File: src/rtl/hazard_fwd_ctrl_pkg.sv
// hazard_fwd_ctrl_pkg: shared pipeline types, forwarding select encodings and match helpers.
package hazard_fwd_ctrl_pkg;
  localparam logic [1:0] SEL_RF     = 2'd0;
  localparam logic [1:0] SEL_P3_ALU = 2'd1;
  localparam logic [1:0] SEL_P4_ALU = 2'd2;
  localparam logic [1:0] SEL_P4_LD  = 2'd3;
  typedef logic [2:0] reg_t;
  typedef struct packed {
    logic valid;
    reg_t alu_rd;
    logic alu_we;
    reg_t mem_rd;
    logic load_we;
  } stage_t;
  typedef struct packed {
    stage_t s;
    reg_t   alu_rn;
    reg_t   alu_rm;
    reg_t   mem_rn;
    logic   use_rn;
    logic   use_rm;
    logic   use_mem_rn;
    logic   store;
  } p2_t;
  function automatic logic alu_hit(stage_t s, reg_t r);
    return s.valid && s.alu_we && s.alu_rd == r;
  endfunction
  // a load whose rd is also written by the ALU slot of the same packet is overridden
  function automatic logic ld_eff(stage_t s, reg_t r);
    return s.valid && s.load_we && s.mem_rd == r && !(s.alu_we && s.alu_rd == s.mem_rd);
  endfunction
endpackage

File: src/rtl/hazard_fwd_ctrl_if.sv
// hazard_fwd_ctrl_if: decode packet inputs and hazard/forwarding outputs.
interface hazard_fwd_ctrl_if
  import hazard_fwd_ctrl_pkg::*;
#(parameter int CNT_W = 16);
  logic             p1_valid;
  reg_t             p1_alu_rn, p1_alu_rm, p1_alu_rd;
  logic             p1_alu_useRm, p1_alu_regWrite;
  reg_t             p1_mem_rn, p1_mem_rd;
  logic             p1_memRead, p1_memWrite;
  logic             flush;
  logic             stall, bubble_p2;
  logic [1:0]       f_alu_reg_rn_sel, f_alu_reg_rm_sel, f_mem_reg_rn_sel;
  logic             f_mem_reg_rd_sel;
  logic             dual_write_err;
  logic [CNT_W-1:0] stall_count;
  modport master (
    output p1_valid, p1_alu_rn, p1_alu_rm, p1_alu_rd, p1_alu_useRm, p1_alu_regWrite,
           p1_mem_rn, p1_mem_rd, p1_memRead, p1_memWrite, flush,
    input  stall, bubble_p2, f_alu_reg_rn_sel, f_alu_reg_rm_sel, f_mem_reg_rn_sel,
           f_mem_reg_rd_sel, dual_write_err, stall_count
  );
  modport slave (
    input  p1_valid, p1_alu_rn, p1_alu_rm, p1_alu_rd, p1_alu_useRm, p1_alu_regWrite,
           p1_mem_rn, p1_mem_rd, p1_memRead, p1_memWrite, flush,
    output stall, bubble_p2, f_alu_reg_rn_sel, f_alu_reg_rm_sel, f_mem_reg_rn_sel,
           f_mem_reg_rd_sel, dual_write_err, stall_count
  );
endinterface

File: src/rtl/fwd_select.sv
// fwd_select: EX-stage operand source select for one register read.
module fwd_select
  import hazard_fwd_ctrl_pkg::*;
(
  input  reg_t       src,
  input  logic       use_src,
  input  stage_t     p3,
  input  stage_t     p4,
  output logic [1:0] sel
);
  logic unused_p3;
  assign unused_p3 = ^{p3.mem_rd, p3.load_we};
  always_comb
    sel = !use_src           ? SEL_RF     :
          alu_hit(p3, src)   ? SEL_P3_ALU :
          alu_hit(p4, src)   ? SEL_P4_ALU :
          ld_eff(p4, src)    ? SEL_P4_LD  : SEL_RF;
endmodule

File: src/rtl/hazard_fwd_ctrl.sv
// hazard_fwd_ctrl: load-use / store-data stall detection, EX forwarding selects and stall counter.
module hazard_fwd_ctrl
  import hazard_fwd_ctrl_pkg::*;
#(parameter int CNT_W = 16)
(
  input logic              clk,
  input logic              reset,
  hazard_fwd_ctrl_if.slave bus
);
  p2_t              p2, p2_nxt;
  stage_t           p3, p4;
  logic [CNT_W-1:0] cnt;
  logic             mem_acc, ld_use, st_data, stall, bubble;
  always_comb begin
    mem_acc = bus.p1_memRead | bus.p1_memWrite;
    ld_use  = ld_eff(p2.s, bus.p1_alu_rn) | (bus.p1_alu_useRm & ld_eff(p2.s, bus.p1_alu_rm)) |
              (mem_acc & ld_eff(p2.s, bus.p1_mem_rn));
    // store data can only be forwarded from a p3 ALU result once the store is in EX
    st_data = bus.p1_memWrite & (ld_eff(p2.s, bus.p1_mem_rd) | alu_hit(p3, bus.p1_mem_rd) |
              ld_eff(p3, bus.p1_mem_rd));
    stall   = bus.p1_valid & ~bus.flush & (ld_use | st_data);
    bubble  = stall | bus.flush;
    p2_nxt  = '0;
    if (bus.p1_valid && !bubble)
      p2_nxt = '{s: '{1'b1, bus.p1_alu_rd, bus.p1_alu_regWrite, bus.p1_mem_rd, bus.p1_memRead},
                 alu_rn: bus.p1_alu_rn, alu_rm: bus.p1_alu_rm, mem_rn: bus.p1_mem_rn,
                 use_rn: 1'b1, use_rm: bus.p1_alu_useRm, use_mem_rn: mem_acc,
                 store: bus.p1_memWrite};
  end
  always_ff @(posedge clk or negedge reset)
    if (!reset) begin
      p2  <= '0;
      p3  <= '0;
      p4  <= '0;
      cnt <= '0;
    end else begin
      p2 <= p2_nxt;
      p3 <= p2.s;
      p4 <= p3;
      if (stall && !(&cnt)) cnt <= cnt + 1'b1;
    end
  fwd_select u_alu_rn (.src(p2.alu_rn), .use_src(p2.use_rn),     .p3(p3), .p4(p4), .sel(bus.f_alu_reg_rn_sel));
  fwd_select u_alu_rm (.src(p2.alu_rm), .use_src(p2.use_rm),     .p3(p3), .p4(p4), .sel(bus.f_alu_reg_rm_sel));
  fwd_select u_mem_rn (.src(p2.mem_rn), .use_src(p2.use_mem_rn), .p3(p3), .p4(p4), .sel(bus.f_mem_reg_rn_sel));
  assign bus.stall            = stall;
  assign bus.bubble_p2        = bubble;
  assign bus.f_mem_reg_rd_sel = p2.store & alu_hit(p3, p2.s.mem_rd);
  assign bus.dual_write_err   = p2.s.valid & p2.s.alu_we & p2.s.load_we & (p2.s.alu_rd == p2.s.mem_rd);
  assign bus.stall_count      = cnt;
endmodule

File: src/flat_wrapper.sv
// flat-port wrapper written by rule: the top's interface ports become plain ports
module hazard_fwd_ctrl_flat import hazard_fwd_ctrl_pkg::*;
#(parameter int CNT_W = 16)
  (clk, reset, bus_p1_valid, bus_p1_alu_rn, bus_p1_alu_rm, bus_p1_alu_rd, bus_p1_alu_useRm, bus_p1_alu_regWrite, bus_p1_mem_rn, bus_p1_mem_rd, bus_p1_memRead, bus_p1_memWrite, bus_flush, bus_stall, bus_bubble_p2, bus_f_alu_reg_rn_sel, bus_f_alu_reg_rm_sel, bus_f_mem_reg_rn_sel, bus_f_mem_reg_rd_sel, bus_dual_write_err, bus_stall_count);
  hazard_fwd_ctrl_if #(.CNT_W(CNT_W)) bus_i ();
  input logic clk;
  input logic reset;
  input wire logic [$bits(bus_i.p1_valid)-1:0] bus_p1_valid;
  input wire logic [$bits(bus_i.p1_alu_rn)-1:0] bus_p1_alu_rn;
  input wire logic [$bits(bus_i.p1_alu_rm)-1:0] bus_p1_alu_rm;
  input wire logic [$bits(bus_i.p1_alu_rd)-1:0] bus_p1_alu_rd;
  input wire logic [$bits(bus_i.p1_alu_useRm)-1:0] bus_p1_alu_useRm;
  input wire logic [$bits(bus_i.p1_alu_regWrite)-1:0] bus_p1_alu_regWrite;
  input wire logic [$bits(bus_i.p1_mem_rn)-1:0] bus_p1_mem_rn;
  input wire logic [$bits(bus_i.p1_mem_rd)-1:0] bus_p1_mem_rd;
  input wire logic [$bits(bus_i.p1_memRead)-1:0] bus_p1_memRead;
  input wire logic [$bits(bus_i.p1_memWrite)-1:0] bus_p1_memWrite;
  input wire logic [$bits(bus_i.flush)-1:0] bus_flush;
  output wire logic [$bits(bus_i.stall)-1:0] bus_stall;
  output wire logic [$bits(bus_i.bubble_p2)-1:0] bus_bubble_p2;
  output wire logic [$bits(bus_i.f_alu_reg_rn_sel)-1:0] bus_f_alu_reg_rn_sel;
  output wire logic [$bits(bus_i.f_alu_reg_rm_sel)-1:0] bus_f_alu_reg_rm_sel;
  output wire logic [$bits(bus_i.f_mem_reg_rn_sel)-1:0] bus_f_mem_reg_rn_sel;
  output wire logic [$bits(bus_i.f_mem_reg_rd_sel)-1:0] bus_f_mem_reg_rd_sel;
  output wire logic [$bits(bus_i.dual_write_err)-1:0] bus_dual_write_err;
  output wire logic [$bits(bus_i.stall_count)-1:0] bus_stall_count;
  assign bus_i.p1_valid = bus_p1_valid;
  assign bus_i.p1_alu_rn = bus_p1_alu_rn;
  assign bus_i.p1_alu_rm = bus_p1_alu_rm;
  assign bus_i.p1_alu_rd = bus_p1_alu_rd;
  assign bus_i.p1_alu_useRm = bus_p1_alu_useRm;
  assign bus_i.p1_alu_regWrite = bus_p1_alu_regWrite;
  assign bus_i.p1_mem_rn = bus_p1_mem_rn;
  assign bus_i.p1_mem_rd = bus_p1_mem_rd;
  assign bus_i.p1_memRead = bus_p1_memRead;
  assign bus_i.p1_memWrite = bus_p1_memWrite;
  assign bus_i.flush = bus_flush;
  assign bus_stall = bus_i.stall;
  assign bus_bubble_p2 = bus_i.bubble_p2;
  assign bus_f_alu_reg_rn_sel = bus_i.f_alu_reg_rn_sel;
  assign bus_f_alu_reg_rm_sel = bus_i.f_alu_reg_rm_sel;
  assign bus_f_mem_reg_rn_sel = bus_i.f_mem_reg_rn_sel;
  assign bus_f_mem_reg_rd_sel = bus_i.f_mem_reg_rd_sel;
  assign bus_dual_write_err = bus_i.dual_write_err;
  assign bus_stall_count = bus_i.stall_count;
  hazard_fwd_ctrl #(.CNT_W(CNT_W)) u_core (.clk(clk), .reset(reset), .bus(bus_i));
endmodule
File: config.mk
export PLATFORM = asap7
export DESIGN_NAME = hazard_fwd_ctrl_flat
export DESIGN_NICKNAME = d
export VERILOG_FILES = /design/src/rtl/hazard_fwd_ctrl_pkg.sv /design/src/rtl/hazard_fwd_ctrl_if.sv /design/src/rtl/fwd_select.sv /design/src/rtl/hazard_fwd_ctrl.sv /design/src/flat_wrapper.sv
export SDC_FILE = /design/constraint.sdc
export NUM_CORES = 1
export LEC_CHECK = 0
export BUFFER_PORTS_ARGS = -buffer_cell BUFx3_ASAP7_75t_R
export CAP_MARGIN = 20
export CORE_MARGIN = 1
export CORE_UTILIZATION = 44
export CORNER = TC
export DETAILED_ROUTE_END_ITERATION = 10
export PLACE_DENSITY = 0.72
export REMOVE_ABC_BUFFERS = 1
export SYNTH_ARGS = -nofsm -noshare
export SYNTH_HDL_FRONTEND = slang
export SYNTH_HIERARCHICAL = 1
export SYNTH_MINIMUM_KEEP_SIZE = 0
export SYNTH_SLANG_ARGS = --single-unit
export TNS_END_PERCENT = 1
File: constraint.sdc
# times in ps, capacitances in fF
create_clock -name clk -period 480 [get_ports clk]
set_clock_uncertainty 15 [all_clocks]
set_input_delay 96 -clock clk [delete_from_list [all_inputs] [get_ports clk]]
set_output_delay 96 -clock clk [all_outputs]
set_load 10 [all_outputs]
# --- After elaboration in Yosys (flattened, before gate mapping) ---
# Index checks and enable logic that the tools add are counted.
classes:
  mux: 13
  add_sub_neg: 1
  bitwise: 17
  n_eq_ne: 19
  n_reduce_logical: 40
op_table:
  columns: ["op", "n"]
  rows:
  - ["equality test 3 bit", 19]
  - ["logical AND 1 bit", 34]
  - ["2-to-1 mux 2 bit", 12]
  - ["2-to-1 mux 22 bit", 1]
  - ["adder 16 x 1 -> 16 bit, second input constant", 1]
  - ["AND reduction 16 bit", 1]
  - ["AND 1 bit", 9]
  - ["bitwise OR 1 bit", 7]
  - ["logical NOT 1 bit", 5]
  - ["inverter 1 bit", 1]
word_totals:
  input_bits: 23
  elab_cells: 113
  out_inout_bits: 26
  ff_bits: 56

# --- Logic depth before layout (Yosys ltp) ---
# Gate-level depths: netlist (run 1).
logic_depth:
  depth_word: 13
  depth_mapped: 9
  ltp_nobuf: 6

# --- By module ---
# Netlist (run 1), hierarchy kept.
modules_own_cells:
  columns: ["mod", "area_each_um2", "seq_area_each_um2", "cells_per_inst", "instances"]
  rows:
  - ["hazard_fwd_ctrl", 39.308, 20.849, 244, 1]
  - ["fwd_select", 2.785, 0.000, 21, 3]

# --- Worst setup path after synthesis (run 1) ---
# OpenSTA, ideal clock, no wires.
synth_timing:
  kind: "input-to-output"
  start: "input port bus_p1_mem_rd[2]"
  end: "output port bus_bubble_p2"
  path_stages: 7
  arrival_time_ps: 308.3
  path_slack_ps: 60.7
  required_time_ps: 369.0
  n_path_buf: 2
  path_cell_list: "XNOR2x2 -> OR5x1 -> OAI21x1 -> AO32x1 -> BUFx6f -> BUFx12f -> AO21x1"
synth_via:
  elab_chain_cells: 9
  word_cells_on_any_way: 14
  cone_classes: "eq/ne (3); bitwise (6); reduce/logical (5)"
synth_lines:
  columns: ["element", "line", "text"]
  rows:
  - ["start: declaration", "flat_wrapper.sv:15", "input wire logic [$bits(bus_i.p1_mem_rd)-1:0] bus_p1_mem_rd;"]
  - ["equality test 3 bit", "hazard_fwd_ctrl_pkg.sv:30", "return s.valid && s.load_we && s.mem_rd == r && !(s.alu_we && s.alu_rd == s.mem_rd);"]
  - ["logical AND 1 bit (2 in series)", "hazard_fwd_ctrl_pkg.sv:30", null]
  - ["bitwise OR 1 bit", "hazard_fwd_ctrl.sv:19", "st_data = bus.p1_memWrite & (ld_eff(p2.s, bus.p1_mem_rd) | alu_hit(p3, bus.p1_mem_rd) |"]
  - ["bitwise OR 1 bit *", "hazard_fwd_ctrl.sv:19", null]
  - ["AND 1 bit *", "hazard_fwd_ctrl.sv:19", null]
  - ["bitwise OR 1 bit *", "hazard_fwd_ctrl.sv:21", "stall = bus.p1_valid & ~bus.flush & (ld_use | st_data);"]
  - ["AND 1 bit *", "hazard_fwd_ctrl.sv:21", null]
  - ["bitwise OR 1 bit *", "hazard_fwd_ctrl.sv:22", "bubble = stall | bus.flush;"]
  - ["end: declaration", "flat_wrapper.sv:20", "output wire logic [$bits(bus_i.bubble_p2)-1:0] bus_bubble_p2;"]
# Every way passes the cells marked *; elsewhere a longest branch is shown, timed or not.

# --- Worst setup path after layout (run 1) ---
layout_timing:
  start: "register, netlist name u_core/p3[7]"
  end: "output port bus_stall"
layout_via:
  elab_chain_cells: 8
  word_cells_on_any_way: 11
  cone_classes: "eq/ne (2); bitwise (5); reduce/logical (4)"
layout_lines:
  columns: ["element", "line", "text"]
  rows:
  - ["equality test 3 bit", "hazard_fwd_ctrl_pkg.sv:30", null]
  - ["logical AND 1 bit", "hazard_fwd_ctrl_pkg.sv:30", null]
  - ["logical NOT 1 bit", "hazard_fwd_ctrl_pkg.sv:30", null]
  - ["logical AND 1 bit", "hazard_fwd_ctrl_pkg.sv:30", null]
  - ["bitwise OR 1 bit *", "hazard_fwd_ctrl.sv:19", null]
  - ["AND 1 bit *", "hazard_fwd_ctrl.sv:19", null]
  - ["bitwise OR 1 bit *", "hazard_fwd_ctrl.sv:21", null]
  - ["AND 1 bit *", "hazard_fwd_ctrl.sv:21", null]
  - ["end: declaration", "flat_wrapper.sv:19", "output wire logic [$bits(bus_i.stall)-1:0] bus_stall;"]
# Marked as above.

==> load_flow_metrics.sql, run 1 <==
INSERT INTO impl_metrics (metric_group, metric, value, unit) VALUES
('run_status', 'run_status', 'finished, final reports clean', ''),
('worst_setup_path', 'critical_path_required', '369', 'ps'),
('min_path', 'holdCritPathClass', 'reg -> reg', ''),
('yosys', 'sequential_cell_area_fraction_in_the_yosys_report', '43.74', '%'),
('clocking', 'cts.repair.resized', '0', ''),
('clocking', 'hold_buffers', '0', ''),
('power_and_ir_drop', 'totalPowerFinal', '0.0003126', 'W'),
('yosys', 'avgSynthCellArea', '0.1553', 'sq um'),
('placement', 'portBuffers', '48', ''),
('layout', 'finalCoreUtilization', '52.93', '%'),
('detailed_routing', 'avgRoutedWirePerCell', '1.523', 'microns'),
('timing', 'grt_setup_unrepaired', 'no', ''),
('yosys', 'synth_largest_area_cell', 'DFFASRHQNx1_ASAP7_75t_R', ''),
('detailed_routing', 'antenna_violating_nets_left', '0', ''),
('clocking', 'clkLatencyLatePin', '59', 'ps'),
('worst_setup_path', 'criticalPathCategory', 'reg -> out', ''),
('floorplan', 'num_rows', '38', ''),
('placement', 'dp.final_hpwl', '595.9', 'microns'),
('floorplan', 'die_height', '12.41', 'microns'),
('layout', 'layout.nets', '434', ''),
('floorplan', 'chipWidth', '12.41', 'microns'),
('yosys', 'synth-warning-count', '36', ''),
('clocking', 'cts_root_buf', 'BUFx2_ASAP7_75t_R', ''),
('layout', 'finish.instance_area', '56.31', 'sq um'),
('detailed_routing', 'via_per_inst', '5.680', ''),
('global_routing', 'grt_pass1_wl', '1.240', 'mm'),
('detailed_routing', 'drc_violations_left', '0', ''),
('timing', 'report.final.hold_viol_count', '0', ''),
('worst_setup_path', 'setup.worst_path.start_class', 'register', ''),
('yosys', 'primary_ff_master_synth', 'DFFASRHQNx1_ASAP7_75t_R', ''),
('clocking', 'numCtsBuffers', '5', ''),
('yosys', 'postSynthRegisterBits', '55', ''),
('power_and_ir_drop', 'cell_pwr_density', '5552', 'nW/um^2'),
('yosys', 'synth_top_cell_area_share', '43.74', '%'),
('detailed_routing', 'vias', '2772', ''),
('clocking', 'clkSinkCount', '55', ''),
('timing', 'final_critical_path_setup_slack', '25.39', 'ps'),
('detailed_routing', 'drt_pre_antenna_iters', '4', ''),
('yosys', 'netlist_area', '47.66', 'sq um'),
('layout', 'n_antenna_cell', '0', ''),
('global_routing', 'groute.usage.overall', '6.255', '%'),
('timing', 'finalWorstPathRequiredPeriod', '454.6', 'ps'),
('yosys', 'post_synth_inst_count', '307', ''),
('timing', 'worst_slew_pin_slew', '187.2', 'ps'),
('placement', 'detailedPlace.worstSlack', '56.91', 'ps'),
('layout', 'fraction_of_layout_cells_with_a_size_suffix_above_1', '34.95', '%'),
('global_routing', 'grt_overflow_total', '0', ''),
('timing', 'fmax', '2200', 'MHz'),
('yosys', 'number_of_distinct_library_cells_after_synthesis', '33', ''),
('placement', 'place_congestion', '0.5047', ''),
('layout', 'fillCellCount', '564', ''),
('placement', 'dpl_cell_area', '55.29', 'sq um'),
('clocking', 'htree_num_levels', '2', ''),
('run', 'max_cap_viol_count', '0', ''),
('layout', 'area_delta_synth_final', '18.14', '%'),
('yosys', 'synth_area_leaders', 'DFFASRHQNx1_ASAP7_75t_R 44%, XNOR2x1_ASAP7_75t_R 11%, INVx1_ASAP7_75t_R 6.2%, XNOR2x2_ASAP7_75t_R 6.1%, XOR2x2_ASAP7_75t_R 6.1%', ''),
('global_routing', 'pin_count_of_the_biggest_net_entering_global_routing', '56', ''),
('yosys', 'synth-async-reset-ratio', '100.0', '%'),
('clocking', 'clock_transition_time_at_the_flip_flop_clock_pins_of_the_worst_setup_and_hold_paths', '47', 'ps'),
('clocking', 'tritoncts', 'built', ''),
('floorplan', 'floorplan.io_pins', '49', ''),
('yosys', 'library_cell_with_the_highest_instance_count_after_synthesis', 'INVx1_ASAP7_75t_R', ''),
('layout', 'total_area_of_multi_input_combinational_cells', '22.38', 'sq um'),
('yosys', 'top_cells_by_instance_count_after_synthesis', '68 x INVx1_ASAP7_75t_R, 55 x DFFASRHQNx1_ASAP7_75t_R, 29 x XNOR2x1_ASAP7_75t_R', ''),
('timing', 'max_slew_margin', '41.49', '%'),
('worst_setup_path', 'timing.critical_path.arrival', '344', 'ps'),
('floorplan', 'design.die.area', '153.9', 'sq um'),
('worst_setup_path', 'endpoint_kind', 'primary output', ''),
('floorplan', 'core_box_area', '106.4', 'sq um'),
('floorplan', 'floorplan.initialDensity', '44.81', '%'),
('clocking', 'post-cts-setup-buffer-count', '0', '');
==> area by class of cell <==
class,instances,area share [%]
flip-flops and latches,55,37.03
clock inverters,2,0.2589
multi-input cells,171,39.75
well taps,76,3.936
inverters,71,5.593
repair buffers,52,8.389
clock buffers,6,0.7768
tie cells,55,4.272
==> layer usage <==
metal / GRT usage, % / vias to the layer above / wire length [microns]
M6: 0 / 0 / 0
M7: 0 / - / 0
M4: 1.921 / 39 / 54
M1: - / 1071 / -
M3: 12.57 / 117 / 374
M5: 2.695 / 2 / 43
M2: 13.64 / 1543 / 271
==> where the power goes <==
group          switching, W  internal, W
clock             0.0000411    0.0000145
sequential        0.0000135     0.000112
combinational     0.0000788    0.0000525
==> state kept, by name, indices dropped and copies added (netlist names) <==
name and count:
u_core/p2 21, u_core/p3 9, u_core/bus.stall_count 16, u_core/p4 9
==> per-stage QoR <==
stage | cells | hold WS (ps)
after floorplan | 352 | 34.46
after global placement | 477 | 36.29
after detailed placement | 477 | 36.57
after CTS | 485 | 28.42
after global routing | 488 | 23.69
final | 488 | 30.26
==> worst max-delay path, cell delays in order (launching register included) <==
cell                     delay, ps
DFFASRHQNx1_ASAP7_75t_R         82
XNOR2x2_ASAP7_75t_R             41
OR5x1_ASAP7_75t_R               48
OAI21x1_ASAP7_75t_R             10
AO32x1_ASAP7_75t_R              43
AND2x4_ASAP7_75t_R              28
BUFx3_ASAP7_75t_R               30
==> path summary, 6_finish.rpt <==
check,from,slack (ps),cells past startpoint,end
setup / recovery,u_core/p3[7],25,6,bus_stall
hold / removal,u_core/p3[0],30,1,u_core/p4[0]
setup reg to reg,u_core/p3[7],105,7,u_core/bus.stall_count[3]
hold reg to reg,u_core/p3[0],30,1,u_core/p4[0]
max in group asynchronous,reset,363,1,u_core/bus.stall_count[7]
min in group asynchronous,reset,31,1,u_core/bus.stall_count[9]
==> layout by cell type, fill, tap and decap left out, types with 7 or more instances in the layout <==
master,count
TIEHIx1_ASAP7_75t_R,55
OR5x1_ASAP7_75t_R,7
BUFx3_ASAP7_75t_R,49
XNOR2x1_ASAP7_75t_R,29
AND5x1_ASAP7_75t_R,7
DFFASRHQNx1_ASAP7_75t_R,55
AND4x2_ASAP7_75t_R,7
OAI21x1_ASAP7_75t_R,7
INVx1_ASAP7_75t_R,68
AND2x2_ASAP7_75t_R,27
NOR2x1_ASAP7_75t_R,8
XNOR2x2_ASAP7_75t_R,18
XOR2x2_ASAP7_75t_R,18
==> cell families (layout without fill, tap and decap cells) <==
group / after synthesis / count (layout) / synth area share [%]
simple gates: 92 / 92 / 20.59
buf+inv: 80 / 131 / 9.208
xor+xnor: 65 / 65 / 22.76
flops: 55 / 55 / 43.74
compound gates: 14 / 14 / 3.610
other cells: 1 / 55 / 0.09177
No activity file was read; power rests on OpenSTA's default activity.
==> inputs of run 2 (changes only) <==
Clock period 480 ps to 506 ps, I/O delays scaled along.
==> load_flow_metrics.sql, run 2 (synthesized netlist as in run 1, its figures left out) <==
INSERT INTO impl_metrics (metric_group, metric, value, unit) VALUES
('run', 'max_cap_viol_count', '0', ''),
('worst_setup_path', 'endpoint_kind', 'primary output', ''),
('min_path', 'hold_path.startpoint', 'u_core/p3[0]', ''),
('detailed_routing', 'avgRoutedWirePerCell', '1.577', 'microns'),
('layout', 'max_reg_flops', '21', ''),
('timing', 'report.final.hold_viol_count', '0', ''),
('timing', 'timing.hold.ws', '31.14', 'ps'),
('clocking', 'tritoncts', 'built', ''),
('clocking', 'clock_transition_time_at_the_flip_flop_clock_pins_of_the_worst_setup_and_hold_paths', '44', 'ps'),
('global_routing', 'grt_pass1_wl', '1.281', 'mm'),
('worst_setup_path', 'worst_r2r_path_depth', '6', ''),
('worst_setup_path', 'worst_r2r_startpoint', 'u_core/p2[15]', ''),
('placement', 'place_congestion', '0.5148', ''),
('detailed_routing', 'via_per_inst', '5.722', ''),
('global_routing', 'grt_overflow_total', '0', ''),
('timing', 'report.final.slew_viol_count', '0', ''),
('power_and_ir_drop', 'share_of_total_power_in_the_clock_network', '20.4', '%'),
('floorplan', 'design.die.area', '153.9', 'sq um'),
('worst_setup_path', 'largest_fanout_of_any_net_on_the_critical_path', '8', ''),
('worst_setup_path', 'critical_path_required', '390', 'ps'),
('layout', 'fraction_of_layout_cells_with_a_size_suffix_above_1', '34.47', '%'),
('floorplan', 'core_box_area', '106.4', 'sq um'),
('clocking', 'clkSinkCount', '55', ''),
('run_status', 'run_status', 'finished, final reports clean', ''),
('clocking', 'numCtsBuffers', '5', ''),
('min_path', 'worst_hold_path.endpoint', 'u_core/p4[0]', ''),
('layout', 'regMostFlops', 'u_core/p2', ''),
('worst_setup_path', 'criticalPathCategory', 'reg -> out', ''),
('timing', 'finalWorstPathRequiredPeriod', '487.9', 'ps'),
('timing', 'finalSetupViolations', '0', ''),
('floorplan', 'num_rows', '38', ''),
('layout', 'finalCoreUtilization', '52.71', '%'),
('power_and_ir_drop', 'power.net_switching', '0.0001252', 'W'),
('global_routing', 'first_global_vias', '2828', ''),
('power_and_ir_drop', 'pwr-share-comb', '40.3', '%'),
('placement', 'detailedPlace.worstSlack', '58.62', 'ps'),
('clocking', 'cts-root-to-sink-buffers', '2', ''),
('layout', 'leading_cell_type_in_the_layout_fill_and_taps_excluded', 'INVx1_ASAP7_75t_R', ''),
('min_path', 'worst_hold_path.num_cells', '1', ''),
('timing', 'grt_setup_unrepaired', 'no', ''),
('layout', 'area_delta_synth_final', '17.65', '%'),
('layout', 'fillCellCount', '565', ''),
('detailed_routing', 'vias', '2775', ''),
('power_and_ir_drop', 'power.ir.vdd_worst', '0.002631', 'V'),
('timing', 'max_slew_margin', '44.05', '%'),
('worst_setup_path', 'setup.worst_path.start_class', 'register', ''),
('timing', 'worst_slew_pin_slew', '179.0', 'ps'),
('power_and_ir_drop', 'share_seq_of_total_power', '39.3', '%'),
('timing', 'final.period_utilization', '96.42', '%'),
('floorplan', 'chipWidth', '12.41', 'microns'),
('timing', 'fmax', '2050', 'MHz'),
('detailed_routing', 'initialDrtViolationCount', '34', ''),
('layout', 'mostFrequentLayoutCells', '68 x INVx1_ASAP7_75t_R, 55 x DFFASRHQNx1_ASAP7_75t_R, 55 x TIEHIx1_ASAP7_75t_R', ''),
('min_path', 'holdCritPathClass', 'reg -> reg', ''),
('detailed_routing', 'drc_violations_left', '0', ''),
('layout', 'n_antenna_cell', '0', ''),
('layout', 'layout.nets', '431', ''),
('global_routing', 'pin_count_of_the_biggest_net_entering_global_routing', '56', ''),
('power_and_ir_drop', 'power.switching_fraction', '40.91', '%'),
('detailed_routing', 'wirelength', '765', 'microns'),
('worst_setup_path', 'worst-r2r-setup-slack', '105', 'ps'),
('power_and_ir_drop', 'cell_pwr_density', '5459', 'nW/um^2'),
('placement', 'dpl_cell_area', '55.29', 'sq um'),
('clocking', 'clkLatencyLatePin', '58', 'ps'),
('layout', 'total_area_of_multi_input_combinational_cells', '22.38', 'sq um'),
('clocking', 'cts_root_buf', 'BUFx2_ASAP7_75t_R', ''),
('placement', 'portBuffers', '48', ''),
('layout', 'finish.instance_area', '56.07', 'sq um'),
('floorplan', 'floorplan.io_pins', '49', ''),
('power_and_ir_drop', 'power_report.internal_total', '0.0001808', 'W'),
('power_and_ir_drop', 'p_leak', '40.33', 'nW'),
('global_routing', 'groute.usage.overall', '6.467', '%'),
('clocking', 'cts.repair.resized', '0', ''),
('timing', 'final_critical_path_setup_slack', '18.09', 'ps'),
('floorplan', 'floorplan.initialDensity', '44.81', '%'),
('worst_setup_path', 'timing.critical_path.arrival', '372', 'ps'),
('clocking', 'post-cts-setup-buffer-count', '0', ''),
('floorplan', 'die_height', '12.41', 'microns'),
('clocking', 'htree_num_levels', '2', ''),
('clocking', 'hold_buffers', '0', ''),
('worst_setup_path', 'timing.rr.end', 'u_core/p2[6]', ''),
('timing', 'totalNegativeSetupSlack', '0', 'ps'),
('layout', 'ff_latch_area', '20.85', 'sq um'),
('placement', 'dp.final_hpwl', '615.3', 'microns'),
('detailed_routing', 'drt_pre_antenna_iters', '3', ''),
('detailed_routing', 'antenna_violating_nets_left', '0', '');
==> run 2: how the worst max path moves through the flow <==
stage	start	endpoint	slack, ps	cells past startpoint
2_1_floorplan	bus_p1_mem_rd[2]	bus_bubble_p2	59	5
3_3_place_gp	bus_p1_mem_rd[2]	bus_stall	61	7
3_5_place_dp	bus_p1_mem_rd[2]	bus_stall	59	7
4_1_cts	u_core/p2[15]	bus_stall	16	6
5_1_grt	u_core/p2[16]	bus_stall	4	6
6_report	u_core/p2[15]	bus_stall	18	6
==> run 2: area by class of cell <==
cell class / count / share of cell area (%)
multi-input combinational: 171 / 39.91
sequential: 55 / 37.18
timing repair buffer: 49 / 7.644
inverter: 71 / 5.616
tie: 55 / 4.290
tap: 76 / 3.952
clock buffer: 8 / 1.404
==> run 2: power by group through the flow <==
| stage | clock (W) | sequential (W) | combinational, W |
|---|---|---|---|
| floorplan | 0 | 0.000122 | 0.0000983 |
| finish | 0.0000625 | 0.000120 | 0.000123 |
| global placement | 0 | 0.000124 | 0.000122 |
| global route | 0.0000664 | 0.000121 | 0.000129 |
| detailed placement | 0 | 0.000124 | 0.000123 |
| CTS | 0.0000631 | 0.000120 | 0.000124 |
==> run 2: layer usage <==
metal / wire length, microns / global-route usage [%]
M7: 0 / 0
M6: 0 / 0
M5: 37 / 2.477
M4: 48 / 1.605
M3: 401 / 13.79
M2: 277 / 13.75
==> run 2: worst max-delay path, cell delays in order, from the launching register on <==
cell,delay [ps]
DFFASRHQNx1_ASAP7_75t_R,100
XOR2x2_ASAP7_75t_R,43
AND4x1_ASAP7_75t_R,18
OR4x1_ASAP7_75t_R,38
AO32x1_ASAP7_75t_R,51
AND2x4_ASAP7_75t_R,32
BUFx3_ASAP7_75t_R,29
==> run 2: per-stage QoR <==
| step | cells | total power (W) |
|---|---|---|
| 3_5_place_dp | 477 | 0.0002472 |
| 4_1_cts | 485 | 0.0003072 |
| 6_report | 485 | 0.0003061 |
| 5_1_grt | 485 | 0.0003167 |
| 3_3_place_gp | 477 | 0.0002461 |
| 2_1_floorplan | 352 | 0.0002201 |
==> inputs of run 3 (changes only) <==
--- a/config.mk
+++ b/config.mk
@@ -12,4 +12,5 @@
 export CORNER = TC
 export DETAILED_ROUTE_END_ITERATION = 10
+export MAX_ROUTING_LAYER = M5
 export PLACE_DENSITY = 0.72
 export REMOVE_ABC_BUFFERS = 1
--- a/constraint.sdc
+++ b/constraint.sdc
@@ -4,3 +4,3 @@
 set_input_delay 101.2 -clock clk [delete_from_list [all_inputs] [get_ports clk]]
 set_output_delay 101.2 -clock clk [all_outputs]
-set_load 10 [all_outputs]
+set_load 1 [all_outputs]
==> load_flow_metrics.sql, run 3 (synthesized netlist as in run 1, its figures left out) <==
INSERT INTO impl_metrics (metric_group, metric, value, unit) VALUES
('floorplan', 'core_box_area', '106.4', 'sq um'),
('power_and_ir_drop', 'power.switching_fraction', '35.51', '%'),
('global_routing', 'grt_pass1_wl', '1.240', 'mm'),
('global_routing', 'first_global_vias', '2670', ''),
('power_and_ir_drop', 'cell_pwr_density', '4909', 'nW/um^2'),
('timing', 'finalSetupViolations', '0', ''),
('timing', 'finalWorstPathRequiredPeriod', '463.8', 'ps'),
('global_routing', 'm3_usage', '13.09', '%'),
('floorplan', 'design.die.area', '153.9', 'sq um'),
('floorplan', 'chipWidth', '12.41', 'microns'),
('floorplan', 'floorplan.io_pins', '49', ''),
('power_and_ir_drop', 'power_report.internal_total', '0.0001773', 'W'),
('power_and_ir_drop', 'share_seq_of_total_power', '43.7', '%'),
('floorplan', 'floorplan.initialDensity', '44.81', '%'),
('layout', 'max_reg_flops', '21', ''),
('clocking', 'htree_num_levels', '2', ''),
('detailed_routing', 'avgRoutedWirePerCell', '1.551', 'microns'),
('timing', 'final_critical_path_setup_slack', '42.20', 'ps'),
('detailed_routing', 'via_per_inst', '5.625', ''),
('layout', 'finalCoreUtilization', '52.65', '%'),
('layout', 'n_antenna_cell', '0', ''),
('run_status', 'run_status', 'finished, final reports clean', ''),
('detailed_routing', 'antenna_violating_nets_left', '0', ''),
('timing', 'max_slew_margin', '41.87', '%'),
('placement', 'portBuffers', '48', ''),
('floorplan', 'num_rows', '38', ''),
('clocking', 'cts_root_buf', 'BUFx2_ASAP7_75t_R', ''),
('power_and_ir_drop', 'share_of_total_power_in_the_clock_network', '21.5', '%'),
('detailed_routing', 'initialDrtViolationCount', '83', ''),
('timing', 'grt_setup_unrepaired', 'no', ''),
('min_path', 'holdCritPathClass', 'reg -> reg', ''),
('layout', 'layout.nets', '431', ''),
('floorplan', 'die_height', '12.41', 'microns'),
('worst_setup_path', 'crit_buf_inv', '1', ''),
('global_routing', 'pin_count_of_the_biggest_net_entering_global_routing', '56', ''),
('detailed_routing', 'wirelength', '752', 'microns'),
('timing', 'totalNegativeSetupSlack', '0', 'ps'),
('worst_setup_path', 'criticalPathCategory', 'reg -> out', ''),
('placement', 'dp.final_hpwl', '608', 'microns'),
('worst_setup_path', 'largest_fanout_of_any_net_on_the_critical_path', '7', ''),
('power_and_ir_drop', 'pwr-share-comb', '34.7', '%'),
('layout', 'regMostFlops', 'u_core/p2', ''),
('layout', 'fillCellCount', '539', ''),
('detailed_routing', 'drc_violations_left', '0', ''),
('placement', 'detailedPlace.worstSlack', '85.83', 'ps'),
('worst_setup_path', 'worst_r2r_startpoint', 'u_core/p2[14]', ''),
('global_routing', 'grt_overflow_total', '0', ''),
('clocking', 'tritoncts', 'built', ''),
('clocking', 'clkLatencyLatePin', '58', 'ps'),
('global_routing', 'grt.busiest_layer', 'M2', ''),
('worst_setup_path', 'timing.rr.end', 'u_core/p2[16]', ''),
('clocking', 'cts.repair.resized', '0', ''),
('global_routing', 'groute.usage.overall', '8.206', '%'),
('worst_setup_path', 'endpoint_kind', 'primary output', ''),
('worst_setup_path', 'cp_slowest_cell', 'DFFASRHQNx1_ASAP7_75t_R', ''),
('worst_setup_path', 'crit_end', 'bus_stall', ''),
('global_routing', 'grt_util_m4', '1.211', '%'),
('layout', 'leading_cell_type_in_the_layout_fill_and_taps_excluded', 'INVx1_ASAP7_75t_R', ''),
('detailed_routing', 'vias', '2728', ''),
('power_and_ir_drop', 'power.ir.vdd_worst', '0.002404', 'V'),
('worst_setup_path', 'timing.critical_path.arrival', '348', 'ps'),
('timing', 'worst_slew_pin_slew', '186.0', 'ps'),
('power_and_ir_drop', 'p_leak', '40.22', 'nW'),
('timing', 'final.period_utilization', '91.66', '%'),
('timing', 'fmax', '2156', 'MHz'),
('clocking', 'clkSinkCount', '55', ''),
('worst_setup_path', 'worst-r2r-setup-slack', '115', 'ps'),
('layout', 'mostFrequentLayoutCells', '68 x INVx1_ASAP7_75t_R, 55 x DFFASRHQNx1_ASAP7_75t_R, 55 x TIEHIx1_ASAP7_75t_R', ''),
('detailed_routing', 'drt_pre_antenna_iters', '3', ''),
('clocking', 'post-cts-setup-buffer-count', '0', ''),
('clocking', 'numCtsBuffers', '5', ''),
('worst_setup_path', 'worst_r2r_path_depth', '6', ''),
('layout', 'area_delta_synth_final', '17.50', '%'),
('clocking', 'hold_buffers', '0', ''),
('placement', 'place_congestion', '0.5601', ''),
('global_routing', 'globalRoutem2Util', '14.11', '%'),
('worst_setup_path', 'worstPathCellList', 'XOR2x2 -> AND3x1 -> OR4x1 -> AO32x1 -> AND2x4 -> BUFx3', ''),
('layout', 'fraction_of_layout_cells_with_a_size_suffix_above_1', '34.47', '%'),
('clocking', 'clock_transition_time_at_the_flip_flop_clock_pins_of_the_worst_setup_and_hold_paths', '45', 'ps'),
('worst_setup_path', 'critical_path.startpoint', 'u_core/p2[14]', ''),
('worst_setup_path', 'timing.critical_path.max_delay_family', 'flip-flops', ''),
('min_path', 'worst_hold_path.num_cells', '1', ''),
('timing', 'report.final.slew_viol_count', '0', ''),
('run', 'max_cap_viol_count', '0', ''),
('worst_setup_path', 'critical_path_required', '390', 'ps'),
('timing', 'report.final.hold_viol_count', '0', ''),
('worst_setup_path', 'setup.worst_path.start_class', 'register', ''),
('worst_setup_path', 'critical_path.max_stage_delay', '101', 'ps'),
('power_and_ir_drop', 'power.net_switching', '0.00009761', 'W'),
('clocking', 'cts-root-to-sink-buffers', '2', ''),
('worst_setup_path', 'crit_cells', '6', '');
-- run 3: cell count changes in the layout (fill, tap and decap cells not counted) --
cell,before,now
BUFx10_ASAP7_75t_R,0,1
BUFx2_ASAP7_75t_R,6,7
BUFx8_ASAP7_75t_R,2,0
-- run 3: metrics by stage --
step | total power (W) | hold slack, ps | cells | cell area, sq um
floorplan | 0.0001930 | 34.46 | 352 | 48.78
global placement | 0.0002183 | 36.29 | 477 | 55.29
detailed placement | 0.0002196 | 35.93 | 477 | 55.29
CTS | 0.0002769 | 31.79 | 485 | 56.00
global route | 0.0002859 | 31.35 | 485 | 56.00
finish | 0.0002749 | 30.17 | 485 | 56.00
-- run 3: worst min path at each step --
stage	start	to	slack, ps
after floorplan	u_core/p3[0]	u_core/p4[0]	34
after global placement	u_core/p2[17]	u_core/p3[4]	36
after detailed placement	u_core/p2[17]	u_core/p3[4]	36
after CTS	u_core/p3[0]	u_core/p4[0]	32
after global routing	bus_p1_alu_rd[2]	u_core/p2[20]	31
final	u_core/p3[0]	u_core/p4[0]	30
-- run 3: power by group through the flow --
stage               clock network (W)  registers (W)  logic [W]
finish                      0.0000592       0.000120  0.0000955
global placement                    0       0.000124  0.0000946
floorplan                           0       0.000122  0.0000712
CTS                         0.0000607       0.000120  0.0000958
detailed placement                  0       0.000124  0.0000957
global route                0.0000636       0.000121   0.000101
-- run 3: routing by layer --
metal / vias to the layer above / wire length [microns]
M5: 0 / 40
M3: 109 / 395
M2: 1519 / 280
M6: 0 / 0
M4: 37 / 35
M1: 1063 / -
M7: - / 0
-- run 3: area by class of cell --
cell class | count | area (sq um) | area share (%)
Multi-Input combinational cell | 171 | 22.38 | 39.96
Sequential cell | 55 | 20.85 | 37.23
Timing Repair Buffer | 49 | 4.287 | 7.654
Inverter | 71 | 3.149 | 5.624
Tie cell | 55 | 2.406 | 4.296
Tap cell | 76 | 2.216 | 3.957
Clock buffer | 8 | 0.7144 | 1.276
